File: src/rtl/timer_counter_pkg.sv
// Shared definitions for the timer peripheral and the system bridge.
// - Register word offsets, CTRL bit positions, MODE encodings.
// - FSM state encoding.
// - Byte-lane merge helper used for partial-word stores.
package timer_counter_pkg;

  // Byte offsets seen by the block; only [3:2] are decoded.
  localparam logic [3:0] TC_CTRL   = 4'h0;
  localparam logic [3:0] TC_PRESET = 4'h4;
  localparam logic [3:0] TC_COUNT  = 4'h8;
  localparam logic [3:0] TC_RSVD   = 4'hC;

  // CTRL register layout: [0] EN, [2:1] MODE, [3] IM.
  localparam int unsigned CTRL_W        = 4;
  localparam int unsigned CTRL_EN_BIT   = 0;
  localparam int unsigned CTRL_MODE_LSB = 1;
  localparam int unsigned CTRL_IM_BIT   = 3;

  localparam logic [1:0] MODE_ONESHOT = 2'b00;
  localparam logic [1:0] MODE_RELOAD  = 2'b01;

  localparam logic [1:0] ST_IDLE = 2'd0;
  localparam logic [1:0] ST_LOAD = 2'd1;
  localparam logic [1:0] ST_CNT  = 2'd2;
  localparam logic [1:0] ST_INT  = 2'd3;

  typedef enum logic [1:0] {
    StIdle = ST_IDLE,
    StLoad = ST_LOAD,
    StCnt  = ST_CNT,
    StInt  = ST_INT
  } tc_state_e;

  // Replace only the byte lanes whose enable bit is set.
  function automatic logic [31:0] merge_bytes(input logic [31:0] old_val,
                                              input logic [31:0] wr_val,
                                              input logic [3:0]  be);
    logic [31:0] merged;
    for (int i = 0; i < 4; i++) begin
      merged[8*i +: 8] = be[i] ? wr_val[8*i +: 8] : old_val[8*i +: 8];
    end
    return merged;
  endfunction

endpackage

File: src/rtl/timer_counter_if.sv
// CPU data-memory responder bus for the timer peripheral.
// - sel     : bridge decode hit, same cycle as addr
// - addr    : byte offset [3:0]
// - wd      : store data
// - byte_en : per-byte write enable, 0 means read / no write
// - rd      : combinational read data
interface timer_counter_if;
  logic        sel;
  logic [3:0]  addr;
  logic [31:0] wd;
  logic [3:0]  byte_en;
  logic [31:0] rd;

  modport master (output sel, addr, wd, byte_en, input rd);
  modport slave  (input sel, addr, wd, byte_en, output rd);
endinterface

File: src/rtl/timer_counter.sv
// Memory-mapped timer peripheral.
// Ports:
// - clk   : system clock, rising edge
// - reset : asynchronous, active-low reset
// - bus   : CPU data-memory responder (timer_counter_if.slave)
// - irq   : interrupt request to the bridge / HWInt line
// CNT_W must be in 1..32; rd bits above CNT_W read 0.
module timer_counter
  import timer_counter_pkg::*;
#(
  parameter int unsigned        CNT_W        = 32,
  parameter logic [CNT_W-1:0]   RESET_PRESET = '0
) (
  input  logic            clk,
  input  logic            reset,
  timer_counter_if.slave  bus,
  output logic            irq
);

  tc_state_e          state_q, state_d;
  logic [CTRL_W-1:0]  ctrl_q, ctrl_d;
  logic [CNT_W-1:0]   preset_q, preset_d;
  logic [CNT_W-1:0]   count_q, count_d;
  logic               irq_flag_q, irq_flag_d;

  logic [1:0]   word;
  logic         wr_en;
  logic         ctrl_wr;
  logic         preset_wr;
  logic         ctrl_en;
  logic         reload_mode;
  logic [31:0]  ctrl_ext;
  logic [31:0]  preset_ext;
  logic [31:0]  count_ext;
  logic [31:0]  preset_merged;
  logic         unused_addr;

  assign word        = bus.addr[3:2];
  assign unused_addr = ^bus.addr[1:0];
  assign wr_en       = bus.sel && (bus.byte_en != 4'b0000);
  assign ctrl_wr     = wr_en && (word == TC_CTRL[3:2]);
  assign preset_wr   = wr_en && (word == TC_PRESET[3:2]);

  assign ctrl_en     = ctrl_q[CTRL_EN_BIT];
  // MODE 1x falls back to one-shot.
  assign reload_mode = (ctrl_q[CTRL_MODE_LSB +: 2] == MODE_RELOAD);

  always_comb begin
    ctrl_ext             = '0;
    ctrl_ext[CTRL_W-1:0] = ctrl_q;
    preset_ext           = '0;
    preset_ext[CNT_W-1:0] = preset_q;
    count_ext            = '0;
    count_ext[CNT_W-1:0] = count_q;
  end

  assign preset_merged = merge_bytes(preset_ext, bus.wd, bus.byte_en);

  // Next-state: FSM first, CPU writes afterwards so they take priority.
  always_comb begin
    state_d    = state_q;
    ctrl_d     = ctrl_q;
    preset_d   = preset_q;
    count_d    = count_q;
    irq_flag_d = irq_flag_q;

    unique case (state_q)
      StIdle: begin
        if (ctrl_en) state_d = StLoad;
      end
      StLoad: begin
        if (!ctrl_en) begin
          state_d = StIdle;
        end else begin
          count_d = preset_q;
          state_d = StCnt;
        end
      end
      StCnt: begin
        if (!ctrl_en) begin
          state_d = StIdle;
        end else if (count_q > CNT_W'(1)) begin
          count_d = count_q - CNT_W'(1);
        end else begin
          // Covers PRESET=0 too; never wraps below zero.
          count_d    = '0;
          irq_flag_d = 1'b1;
          state_d    = StInt;
        end
      end
      StInt: begin
        if (reload_mode) begin
          irq_flag_d = 1'b0;
          // EN still set: reload straight away so the period is PRESET+2.
          state_d    = ctrl_en ? StLoad : StIdle;
        end else begin
          ctrl_d[CTRL_EN_BIT] = 1'b0;
          state_d             = StIdle;
        end
      end
      default: state_d = StIdle;
    endcase

    if (ctrl_wr) begin
      if (bus.byte_en[0]) ctrl_d = bus.wd[CTRL_W-1:0];
      else                ctrl_d = ctrl_q;
      irq_flag_d = 1'b0;
    end
    if (preset_wr) begin
      preset_d = preset_merged[CNT_W-1:0];
    end
  end

  always_ff @(posedge clk or negedge reset) begin
    if (!reset) begin
      state_q    <= StIdle;
      ctrl_q     <= '0;
      preset_q   <= RESET_PRESET;
      count_q    <= '0;
      irq_flag_q <= 1'b0;
    end else begin
      state_q    <= state_d;
      ctrl_q     <= ctrl_d;
      preset_q   <= preset_d;
      count_q    <= count_d;
      irq_flag_q <= irq_flag_d;
    end
  end

  always_comb begin
    bus.rd = '0;
    if (bus.sel) begin
      case (word)
        TC_CTRL[3:2]:   bus.rd = ctrl_ext;
        TC_PRESET[3:2]: bus.rd = preset_ext;
        TC_COUNT[3:2]:  bus.rd = count_ext;
        default:        bus.rd = '0;
      endcase
    end
  end

  assign irq = irq_flag_q & ctrl_q[CTRL_IM_BIT];

endmodule

File: src/flat_wrapper.sv
// flat-port wrapper written by rule: the top's interface ports become plain ports
module timer_counter_flat import timer_counter_pkg::*;
#(
  parameter int unsigned        CNT_W        = 32,
  parameter logic [CNT_W-1:0]   RESET_PRESET = '0
)
  (clk, reset, irq, bus_sel, bus_addr, bus_wd, bus_byte_en, bus_rd);
  timer_counter_if bus_i ();
  input  logic clk;
  input  logic reset;
  output logic irq;
  input wire logic [$bits(bus_i.sel)-1:0] bus_sel;
  input wire logic [$bits(bus_i.addr)-1:0] bus_addr;
  input wire logic [$bits(bus_i.wd)-1:0] bus_wd;
  input wire logic [$bits(bus_i.byte_en)-1:0] bus_byte_en;
  output wire logic [$bits(bus_i.rd)-1:0] bus_rd;
  assign bus_i.sel = bus_sel;
  assign bus_i.addr = bus_addr;
  assign bus_i.wd = bus_wd;
  assign bus_i.byte_en = bus_byte_en;
  assign bus_rd = bus_i.rd;
  timer_counter #(.CNT_W(CNT_W), .RESET_PRESET(RESET_PRESET)) u_core (.clk(clk), .reset(reset), .bus(bus_i), .irq(irq));
endmodule
File: config.mk
export PLATFORM = ihp-sg13g2
export DESIGN_NAME = timer_counter_flat
export DESIGN_NICKNAME = d
export VERILOG_FILES = /design/src/rtl/timer_counter_pkg.sv /design/src/rtl/timer_counter_if.sv /design/src/rtl/timer_counter.sv /design/src/flat_wrapper.sv
export SDC_FILE = /design/constraint.sdc
export NUM_CORES = 1
export LEC_CHECK = 0
export BUFFER_PORTS_ARGS = -buffer_cell sg13g2_buf_2
export CORE_UTILIZATION = 62
export CTS_BUF_LIST = sg13g2_buf_8 sg13g2_buf_16
export DETAILED_ROUTE_END_ITERATION = 10
export GPL_TIMING_DRIVEN = 0
export PLACE_DENSITY = 0.93
export SLEW_MARGIN = 5
export SYNTH_ARGS = -nofsm -noshare
export SYNTH_HDL_FRONTEND = slang
export SYNTH_SLANG_ARGS = --single-unit
File: constraint.sdc
create_clock -name clk -period 2.3 [get_ports clk]
set_input_delay 0.46 -clock clk [delete_from_list [all_inputs] [get_ports clk]]
set_output_delay 0.46 -clock clk [all_outputs]
set_load 0.02 [all_outputs]
==> results of run 1 <==
[metal layers]
layer	up-vias	track usage (%)	share of wire [%]
Metal5	-	0	0.63
Metal4	13	2.64	13
Metal3	414	18.6	41
Metal2	2056	34.2	46
Metal1	1977	-	-
[cell usage in the layout, fill, tap and decap left out]
master and count:
nor4_1 6, mux2_1 39, nor2_2 4, buf_1 62, dfrbpq_1 71, buf_8 8
o21ai_1 42, or2_1 3, nor3_2 3, nand2b_2 1, nand2_1 22, nor3_1 24
a21oi_1 7, inv_1 20, buf_2 78, nand3_1 28, a21o_1 2, nor2b_1 8
buf_4 5, and2_1 10, and3_1 2, a221oi_1 1, nor2_1 44, nand3b_1 7
nor4_2 10, a22oi_1 53, nand2b_1 6, buf_16 17, nand4_1 9
[final timing paths]
kind,startpoint,cells past startpoint,slack [ps],end
worst max-delay path,bus_addr[2],9,130,bus_rd[11]
worst min-delay path,u_core.count_ext[23],2,320,u_core.count_ext[23]
worst max register to register,u_core.count_ext[12],13,140,u_core.count_ext[10]
worst min register to register,u_core.count_ext[23],2,320,u_core.count_ext[23]
max in group asynchronous,reset,4,1130,u_core.preset_ext[23]
min in group asynchronous,reset,2,490,u_core.preset_ext[29]
[critical path, cell delays in order]
cell,delay (ps)
buf_1,150
nor2b_1,180
buf_1,140
buf_2,150
buf_1,150
buf_2,170
a22oi_1,100
nor2_1,90
buf_2,120
[state kept, by name (all words and copies together), names as in the netlist]
name,cells
u_core.count_ext,32
u_core.ctrl_q,4
u_core.irq_flag_q,1
u_core.preset_ext,32
u_core.state_q,2
[power groups by stage]
stage	registers (mW)	clock network, mW	logic [mW]
after floorplan	2.30	0	0.948
after global placement	2.37	0	1.21
after detailed placement	2.38	0	1.33
after CTS	2.38	1.50	1.39
after global routing	2.41	1.55	1.53
final	2.39	1.50	1.43
[logic make-up (layout without fill, tap and decap cells)]
kind of cell	Yosys count	after routing
flops	71	71
simple gates	187	187
buf+inv	53	190
compound gates	105	105
mux	39	39
[per-stage QoR]
stage / instances / hold slack (ps) / setup slack [ps]
floorplan: 455 / 280 / 529
global placement: 527 / 300 / 290
detailed placement: 566 / 301 / 42.0
CTS: 592 / 309 / 12.1
global route: 592 / 328 / 29.2
finish: 592 / 316 / 125
[cell type report]
| cell class | count | area [µm²] | area share, % |
|---|---|---|---|
| multi-input cells | 331 | 3570 | 38.2 |
| flip-flops and latches | 71 | 3480 | 37.2 |
| repair buffers | 111 | 942 | 10.1 |
| clock buffers | 17 | 749 | 8.02 |
| plain buffers | 42 | 499 | 5.34 |
| inverters | 11 | 59.9 | 0.641 |
| clock inverters | 9 | 49.0 | 0.524 |
==> metrics.md, run 1 <==
| Metric | Value |
|---|---|
| Core area | 11700 µm² |
| Area Overhead vs Synth | 23.1% |
| Gate Count Post-Synth | 455 |
| PostCTS Resize Cnt | 0 |
| Post CTS Setup Buffer Count | 0 |
| P_sw | 1.55 mW |
| Most frequent cell after synthesis | dfrbpq_1 |
| Xor/xnor share of the synthesized area | 0% |
| WL/cell | 34.9 µm |
| Largest family of logic cells by synthesized area | simple AND/OR/NAND/NOR gates |
| Post-detail-place hpwl | 14800 µm |
| Flop and latch count out of synthesis | 71 |
| Setup TNS | 0 ps |
| Overflow after GRT | 0 |
| FMAX | 460 MHz |
| Arr. time, crit path | 1710 ps |
| Int Power | 3.77 mW |
| Mux cell area share after synthesis | 9.32% |
| Starting density of the core | 65.0% |
| Initial antenna violation count | 0 |
| Simple-gate share of the synthesized area | 23.5% |
| TAP cells | 0 |
| Post-CTS Hold Fix Bufs | 0 |
| Final Cycle Share | 94.6% |
| Synth warn | 1 |
| Height of the die | 146 µm |
| CTS clk-pin slew, worst paths | 30 ps |
| Crit. End Element | output pin |
| Vias in the first global route | 4329 |
| Root Driver | buf_8 |
| Vias | 4460 |
| Commonest register cell after synthesis | dfrbpq_1 |
| Post-placement cell area | 8530 µm² |
| Compound-Gate Fraction of Synth Area | 14.0% |
| P per Cell Area | 569 nW/µm² |
| Largest net degree at the start of global routing | 17 |
| Slew @ Worst Pin | 321 ps |
| Worst Setup Path Type | primary input to output pin |
| Total I/O pin count | 76 |
| Overall Power | 5.32 mW |
| Flop pwr share | 44.9% |
| Max FO, Critical Path | 8 |
| Post-DRT Antenna Nets | 0 |
| Yosys cell types | 29 |
| Final core utilization | 80.0% |
| DRC marker count from the first detailed-route iteration | 560 |
| Most instantiated cells after synthesis | dfrbpq_1, a22oi_1, nor2_1 |
| P_leak | 226 nW |
| Total track usage | 13.3% |
| Share of the synthesized area in the top cell type | 45.8% |
| Failing checks | max-fanout violations |
| Skew-Pair Late Insertion Delay | 290 ps |
| Ant diodes | 0 |
| Sw Ratio | 29.1% |
| CTS sink cnt | 71 |
| Max-Cap Viols | 0 |
| DR DRC count | 0 |
| Post-layout min period | 2170 ps |
| Final hold vios | 0 |
| Worst hold path class | register to register |
| Routability cong. | 0.539 |
| Worst-case clock buffer depth | 2 |
| Metal2 wire length | 9450 µm |
| Synthesized area | 7590 µm² |
| Syn_area_per_cell | 16.7 µm² |
| WL Metal4 | 2710 µm |
| Clock skew | 1.85 ps |
| First-pass GRT wire length | 31300 µm |
| Share of the yosys chip area belonging to registers | 45.8% |
| Metal3 wire len | 8370 µm |
| DIE AREA | 21200 µm² |
| Htree depth | 4 |
| Crit path required time | 1840 ps |
| Crit path launch type | primary input |
| Final setup fails | 0 |
| Final net count | 628 |
| Vias per Instance | 7.53 |
| Design Area, Final | 9340 µm² |
| Leading post-synthesis cells by cell area | dfrbpq_1, mux2_1, a22oi_1 |
| Logic pwr share | 27.0% |
| Syn_nets | 498 |
| Share of cells above drive strength 1 | 21.3% |
| Num CTS Buffers | 17 |
| Max VDD drop | 20500 µV |
| Num rows | 28 |
| RSZ-0062 raised after global routing | no |
| Port-buffer cells | 72 |
| Fillers | 436 |
| Pre-antenna DRT Iters | 5 |
| Drt total wl | 20700 µm |
| Slew Limit Fails | 0 |
| CTS tree | done |
| Clock network fraction of total power | 28.1% |
| Result of the run | finished, violations left |
| Die X | 146 µm |
| Pins over their fanout limit | 1 |
| Max-Slew Margin vs Limit | 87.2% |
| Largest area contributor in the netlist | dfrbpq_1 |
No activity file was read; power rests on OpenSTA's default activity.
==> run 2: changes to the inputs <==
--- a/config.mk
+++ b/config.mk
@@ -11,6 +11,7 @@
 export DETAILED_ROUTE_END_ITERATION = 10
 export GPL_TIMING_DRIVEN = 0
 export PLACE_DENSITY = 0.93
+export REMOVE_ABC_BUFFERS = 1
 export SLEW_MARGIN = 5
 export SYNTH_ARGS = -nofsm -noshare
 export SYNTH_HDL_FRONTEND = slang
==> metrics.md, run 2 (synthesized netlist as in run 1, its figures left out) <==
| Metric | Value |
|---|---|
| Result of the run | finished, violations left |
| Failing checks | max-fanout violations |
| Setup TNS | 0 ps (unchanged) |
| Slew Limit Fails | 0 (unchanged) |
| Vias per Instance | 7.48 (-0.66%) |
| Area Overhead vs Synth | 18.7% |
| Skew-Pair Late Insertion Delay | 300 ps (about the same) |
| Die X | 146 µm (unchanged) |
| Routability cong. | 0.537 (-0.37%) |
| Max FO, Critical Path | 8 (unchanged) |
| Critical Path, Cell by Cell | buf_1 -> buf_1 -> buf_2 -> nand2b_1 -> buf_1 -> buf_4 -> a21o_2 -> buf_2 -> buf_2 -> inv_2 -> buf_2 -> nand3_1 -> o21ai_1 -> a21o_1 |
| Max VDD drop | 6060 µV (-70%) |
| Total I/O pin count | 76 (unchanged) |
| Num CTS Buffers | 17 (unchanged) |
| First-pass GRT wire length | 28600 µm (-8.8%) |
| Fillers | 455 (+4.4%) |
| Multi-input logic area | 3560 µm² (-0.25%) |
| Worst-case clock buffer depth | 2 (unchanged) |
| Arr. time, crit path | 2350 ps (+640 ps) |
| Pre-antenna DRT Iters | 5 (unchanged) |
| P_leak | 241 nW (+6.6%) |
| CTS clk-pin slew, worst paths | 30 ps (about the same) |
| Worst Setup Path Type | register to register |
| Initial antenna violation count | 0 (unchanged) |
| WL/cell | 32.6 µm (-6.7%) |
| RSZ-0062 raised after global routing | no |
| Most frequent cells in the layout | buf_2, dfrbpq_1, buf_1 |
| Port-buffer cells | 73 (+1.4%) |
| Worst hold path class | register to register |
| Metal3 wire len | 7570 µm (-9.6%) |
| Max-Cap Viols | 0 (unchanged) |
| Flop pwr share | 47.1% (+2.2 points) |
| Final setup fails | 0 (unchanged) |
| Crit path required time | 2480 ps (+640 ps) |
| DRC marker count from the first detailed-route iteration | 561 (+0.18%) |
| Core area | 11700 µm² (unchanged) |
| Root Driver | buf_8 |
| FMAX | 459 MHz (-0.20%) |
| DIE AREA | 21200 µm² (unchanged) |
| TAP cells | 0 (unchanged) |
| Largest net degree at the start of global routing | 17 (unchanged) |
| CTS tree | done |
| Vias in the first global route | 4149 (-4.2%) |
| Commonest non-fill, non-tap cell in the layout | buf_2 |
| Num rows | 28 (unchanged) |
| Ant diodes | 0 (unchanged) |
| FF+latch area | 3480 µm² (unchanged) |
| CP dominant cell by count | buf_2 |
| Crit. End Element | register |
| Post-DRT Antenna Nets | 0 (unchanged) |
| Htree depth | 4 (unchanged) |
| CTS sink cnt | 71 (unchanged) |
| Total track usage | 11.9% (-1.4 points) |
| Crit path launch type | register |
| Max-Slew Margin vs Limit | 80.9% (-6.3 points) |
| Max stage delay on crit path | 170 ps (about the same) |
| Final Cycle Share | 94.7% (+0.19 points) |
| Height of the die | 146 µm (unchanged) |
| Share of cells above drive strength 1 | 20.1% (-1.2 points) |
| Drt total wl | 18600 µm (-9.8%) |
| Cell family with most CP delay | buffers and inverters |
| Sw Ratio | 28.2% (-0.92 points) |
| Final hold vios | 0 (unchanged) |
| Starting density of the core | 65.0% (unchanged) |
| Post-layout min period | 2180 ps (+4.41 ps) |
| Post-placement cell area | 8180 µm² (-4.1%) |
| Slew @ Worst Pin | 479 ps (+158 ps) |
| Clock network fraction of total power | 29.0% (+0.9 points) |
| Design Area, Final | 9020 µm² (-3.5%) |
| P_sw | 1.44 mW (-7.1%) |
| WL Metal4 | 2040 µm (-25%) |
| Critical-path top delay cell | dfrbpq_1 |
| P per Cell Area | 566 nW/µm² (-0.62%) |
| DR DRC count | 0 (unchanged) |
| Pins over their fanout limit | 1 (unchanged) |
| Overflow after GRT | 0 (unchanged) |
| WP buf/inv | 9 (+3) |
| Vias | 4281 (-4.0%) |
| Final net count | 608 (-3.2%) |
| Post-detail-place hpwl | 13600 µm (-7.6%) |
| Int Power | 3.66 mW (-2.9%) |
| Final core utilization | 77.2% (-2.8 points) |
| Clock skew | 6.69 ps (+4.84 ps) |
| Metal2 wire length | 8830 µm (-6.5%) |
| Logic pwr share | 23.9% (-3.1 points) |
| Post-CTS Hold Fix Bufs | 0 (unchanged) |
==> run 2: metrics by stage <==
stage | std cells | hold slack, ps | power (mW) | setup slack [ps]
after floorplan | 413 | 280 | 3.08 | 221
after global placement | 486 | 295 | 3.36 | -572
after CTS | 569 | 320 | 5.04 | 40.5
after detailed placement | 544 | 311 | 3.53 | -303
after global routing | 572 | 331 | 5.29 | 10.1
final | 572 | 318 | 5.10 | 121
==> run 2: layer usage <==
metal | global-route usage (%) | part of all wire, % | up-vias
Metal1 | - | - | 1945
Metal2 | 31.0 | 47 | 1946
Metal3 | 17.0 | 41 | 373
Metal4 | 1.10 | 11 | 17
Metal5 | 0.350 | 1.0 | -
==> run 2: layout make-up <==
type / count / share of cell area [%]
Clock buffer: 17 / 8.31
Multi-Input combinational cell: 331 / 39.5
Timing Repair Buffer: 133 / 12.4
Clock inverter: 9 / 0.543
Sequential cell: 71 / 38.6
Inverter: 11 / 0.684
==> run 2: worst paths after layout <==
| check | startpoint | end | slack [ps] | cells after the start |
|---|---|---|---|---|
| max in group asynchronous | reset | u_core.count_ext[26] | 1100 | 4 |
| min in group asynchronous | reset | u_core.preset_ext[29] | 530 | 2 |
| worst max-delay path | u_core.state_q[0] | u_core.count_ext[25] | 120 | 14 |
| worst min register to register | u_core.count_ext[10] | u_core.count_ext[10] | 320 | 2 |
| worst max register to register | u_core.state_q[0] | u_core.count_ext[25] | 120 | 14 |
| worst min-delay path | u_core.count_ext[10] | u_core.count_ext[10] | 320 | 2 |
==> run 2: worst reg2reg max path, stage by stage (launching register included) <==
cell and delay, ps:
dfrbpq_1 170, buf_1 120, buf_1 160, buf_2 150, nand2b_1 90, buf_1 160, buf_4 170, a21o_2 170
buf_2 150, buf_2 160, inv_2 120, buf_2 160, nand3_1 80, o21ai_1 70, a21o_1 130
==> run 2: power by group through the flow <==
stage	Sequential, mW	Combinational [mW]	Clock, mW
2_1_floorplan	2.36	0.719	0
3_3_place_gp	2.44	0.922	0
3_5_place_dp	2.40	1.13	0
4_1_cts	2.39	1.16	1.49
5_1_grt	2.43	1.31	1.55
6_report	2.40	1.22	1.48
==> run 2: what timing repair did <==
action | CTS | global route
setup endpoints to repair | 9 | 18
resized for setup | 6 | 2
pin swaps | 0 | 2
setup buffers | 0 | 4
==> run 3: changes to the inputs <==
--- a/config.mk
+++ b/config.mk
@@ -6,6 +6,7 @@
 export NUM_CORES = 1
 export LEC_CHECK = 0
 export BUFFER_PORTS_ARGS = -buffer_cell sg13g2_buf_2
+export CORE_ASPECT_RATIO = 1.4
 export CORE_UTILIZATION = 62
 export CTS_BUF_LIST = sg13g2_buf_8 sg13g2_buf_16
 export DETAILED_ROUTE_END_ITERATION = 10
==> metrics.md, run 3 (synthesized netlist as in run 1, its figures left out) <==
| Metric | Value |
|---|---|
| Die X | 129 µm (-12%) |
| CTS sink cnt | 71 (unchanged) |
| Share of cells above drive strength 1 | 20.6% (+0.46 points) |
| Area Overhead vs Synth | 18.6% |
| TAP cells | 0 (unchanged) |
| Pins over their fanout limit | 1 (unchanged) |
| Post-CTS Hold Fix Bufs | 0 (unchanged) |
| Ant diodes | 0 (unchanged) |
| Max-Slew Margin vs Limit | 83.3% (+2.4 points) |
| Hold Crit Start | u_core.count_ext[23] |
| Post-detail-place hpwl | 13600 µm (about the same) |
| Final setup fails | 0 (unchanged) |
| Height of the die | 166 µm (+14%) |
| CTS clk-pin slew, worst paths | 30 ps (about the same) |
| DR DRC count | 0 (unchanged) |
| Clock skew | 4.45 ps (-2.24 ps) |
| CTS tree | done |
| Num CTS Buffers | 17 (unchanged) |
| Hold path depth | 2 (unchanged) |
| Htree depth | 4 (unchanged) |
| Max FO, Critical Path | 8 (unchanged) |
| Final Cycle Share | 96.4% (+1.6 points) |
| Slew Limit Fails | 0 (unchanged) |
| Worst Setup Path Type | register to register |
| Pre-antenna DRT Iters | 5 (unchanged) |
| Drt total wl | 19600 µm (+5.4%) |
| Crit. End Element | register |
| Largest net degree at the start of global routing | 17 (unchanged) |
| Num rows | 34 (+21%) |
| Skew-Pair Late Insertion Delay | 290 ps (about the same) |
| Core area | 12000 µm² (+2.4%) |
| Post-layout min period | 2220 ps (+37.3 ps) |
| Worst hold path class | register to register |
| Post-DRT Antenna Nets | 0 (unchanged) |
| P per Cell Area | 571 nW/µm² (+0.95%) |
| Routability cong. | 0.533 (-0.82%) |
| Most frequent cells in the layout | buf_2, dfrbpq_1, a22oi_1 |
| WL Metal4 | 2720 µm (+33%) |
| Final net count | 605 (-0.49%) |
| Worst-case clock buffer depth | 2 (unchanged) |
| FMAX | 451 MHz (-1.7%) |
| Root Driver | buf_8 |
| P_leak | 262 nW (+8.7%) |
| WL/cell | 34.5 µm (+6.0%) |
| R2R cell count | 14 (unchanged) |
| Crit path required time | 2480 ps (about the same) |
| Commonest non-fill, non-tap cell in the layout | buf_2 |
| First-pass GRT wire length | 30100 µm (+5.4%) |
| Arr. time, crit path | 2390 ps (+40 ps) |
| Vias | 4367 (+2.0%) |
| DIE AREA | 21300 µm² (+0.52%) |
| Min-Delay Endpoint | u_core.count_ext[23] |
| Max VDD drop | 6920 µV (+14%) |
| R2R Setup Slk | 80 ps (-40 ps) |
| Failing checks | max-fanout violations |
| Setup TNS | 0 ps (unchanged) |
| Port-buffer cells | 73 (unchanged) |
| Overall Power | 5.14 mW (+0.80%) |
| Vias in the first global route | 4218 (+1.7%) |
| Result of the run | finished, violations left |
| Metal2 wire length | 9310 µm (+5.4%) |
| Max-Cap Viols | 0 (unchanged) |
| DRC marker count from the first detailed-route iteration | 627 (+12%) |
| Crit path launch type | register |
| Final hold vios | 0 (unchanged) |
| Total I/O pin count | 76 (unchanged) |
| Slew @ Worst Pin | 419 ps (-59.7 ps) |
| Metal3 wire len | 7570 µm (about the same) |
| R2R Path End | u_core.count_ext[25] |
| Overflow after GRT | 0 (unchanged) |
| Starting density of the core | 63.4% (-1.5 points) |
| Vias per Instance | 7.67 (+2.5%) |
| Total track usage | 12.8% (+0.91 points) |
| Initial antenna violation count | 0 (unchanged) |
| RR Startpoint | u_core.state_q[0] |
run 3: layout make-up:
cell class	instances	area [µm²]
repair buffers	130	1110
fillers	468	2960
multi-input cells	331	3560
inverters	11	59.9
flip-flops and latches	71	3480
clock inverters	9	49.0
clock buffers	17	749
run 3: timing repair:
action / 4_1_cts / 5_1_grt
setup buffers: 2 / 0
gates resized for setup: 4 / 9
pin swaps: 2 / 1
endpoints found under the setup margin: 23 / 20
run 3: how the worst max path moves through the flow:
stage / startpoint / end / cells after the start / slack [ps]
finish: u_core.state_q[0] / u_core.count_ext[25] / 14 / 80
global route: u_core.state_q[0] / u_core.count_ext[9] / 13 / -7
CTS: u_core.state_q[0] / u_core.count_ext[7] / 13 / 7
detailed placement: u_core.count_ext[14] / u_core.count_ext[0] / 11 / -180
global placement: u_core.state_q[0] / u_core.count_ext[25] / 6 / -540
floorplan: u_core.state_q[0] / u_core.count_ext[25] / 6 / 220
run 3: power by group:
part	switching, mW	internal (mW)
Clock	0.435	1.05
Sequential	0.267	2.14
Combinational	0.779	0.466
run 3: critical path, stage by stage, from the launching register on:
cell	delay [ps]
dfrbpq_1	220
buf_2	150
buf_1	160
buf_2	150
nand2b_1	80
buf_1	170
buf_4	180
a21o_1	150
buf_1	140
buf_2	160
inv_1	90
buf_1	150
nand3_1	90
o21ai_1	80
a21o_1	130
run 3: metrics by stage:
stage | utilization [%] | setup WS (ps) | cell area [µm²] | cells | hold WS [ps]
3_5_place_dp | 68.1 | -179 | 8160 | 541 | 311
3_3_place_gp | 64.8 | -536 | 7760 | 486 | 296
2_1_floorplan | - | 221 | 7090 | 413 | 280
5_1_grt | 75.2 | -6.70 | 9000 | 569 | 317
4_1_cts | 75.0 | 6.82 | 8980 | 569 | 320
6_report | 75.2 | 83.5 | 9000 | 569 | 320
run 3: layer usage:
layer	GRT usage, %	part of all wire, %	vias up
Metal1	-	-	1938
Metal2	33.7	47	2016
Metal3	17.5	39	405
Metal4	1.72	14	8
Metal5	0	0.17	-
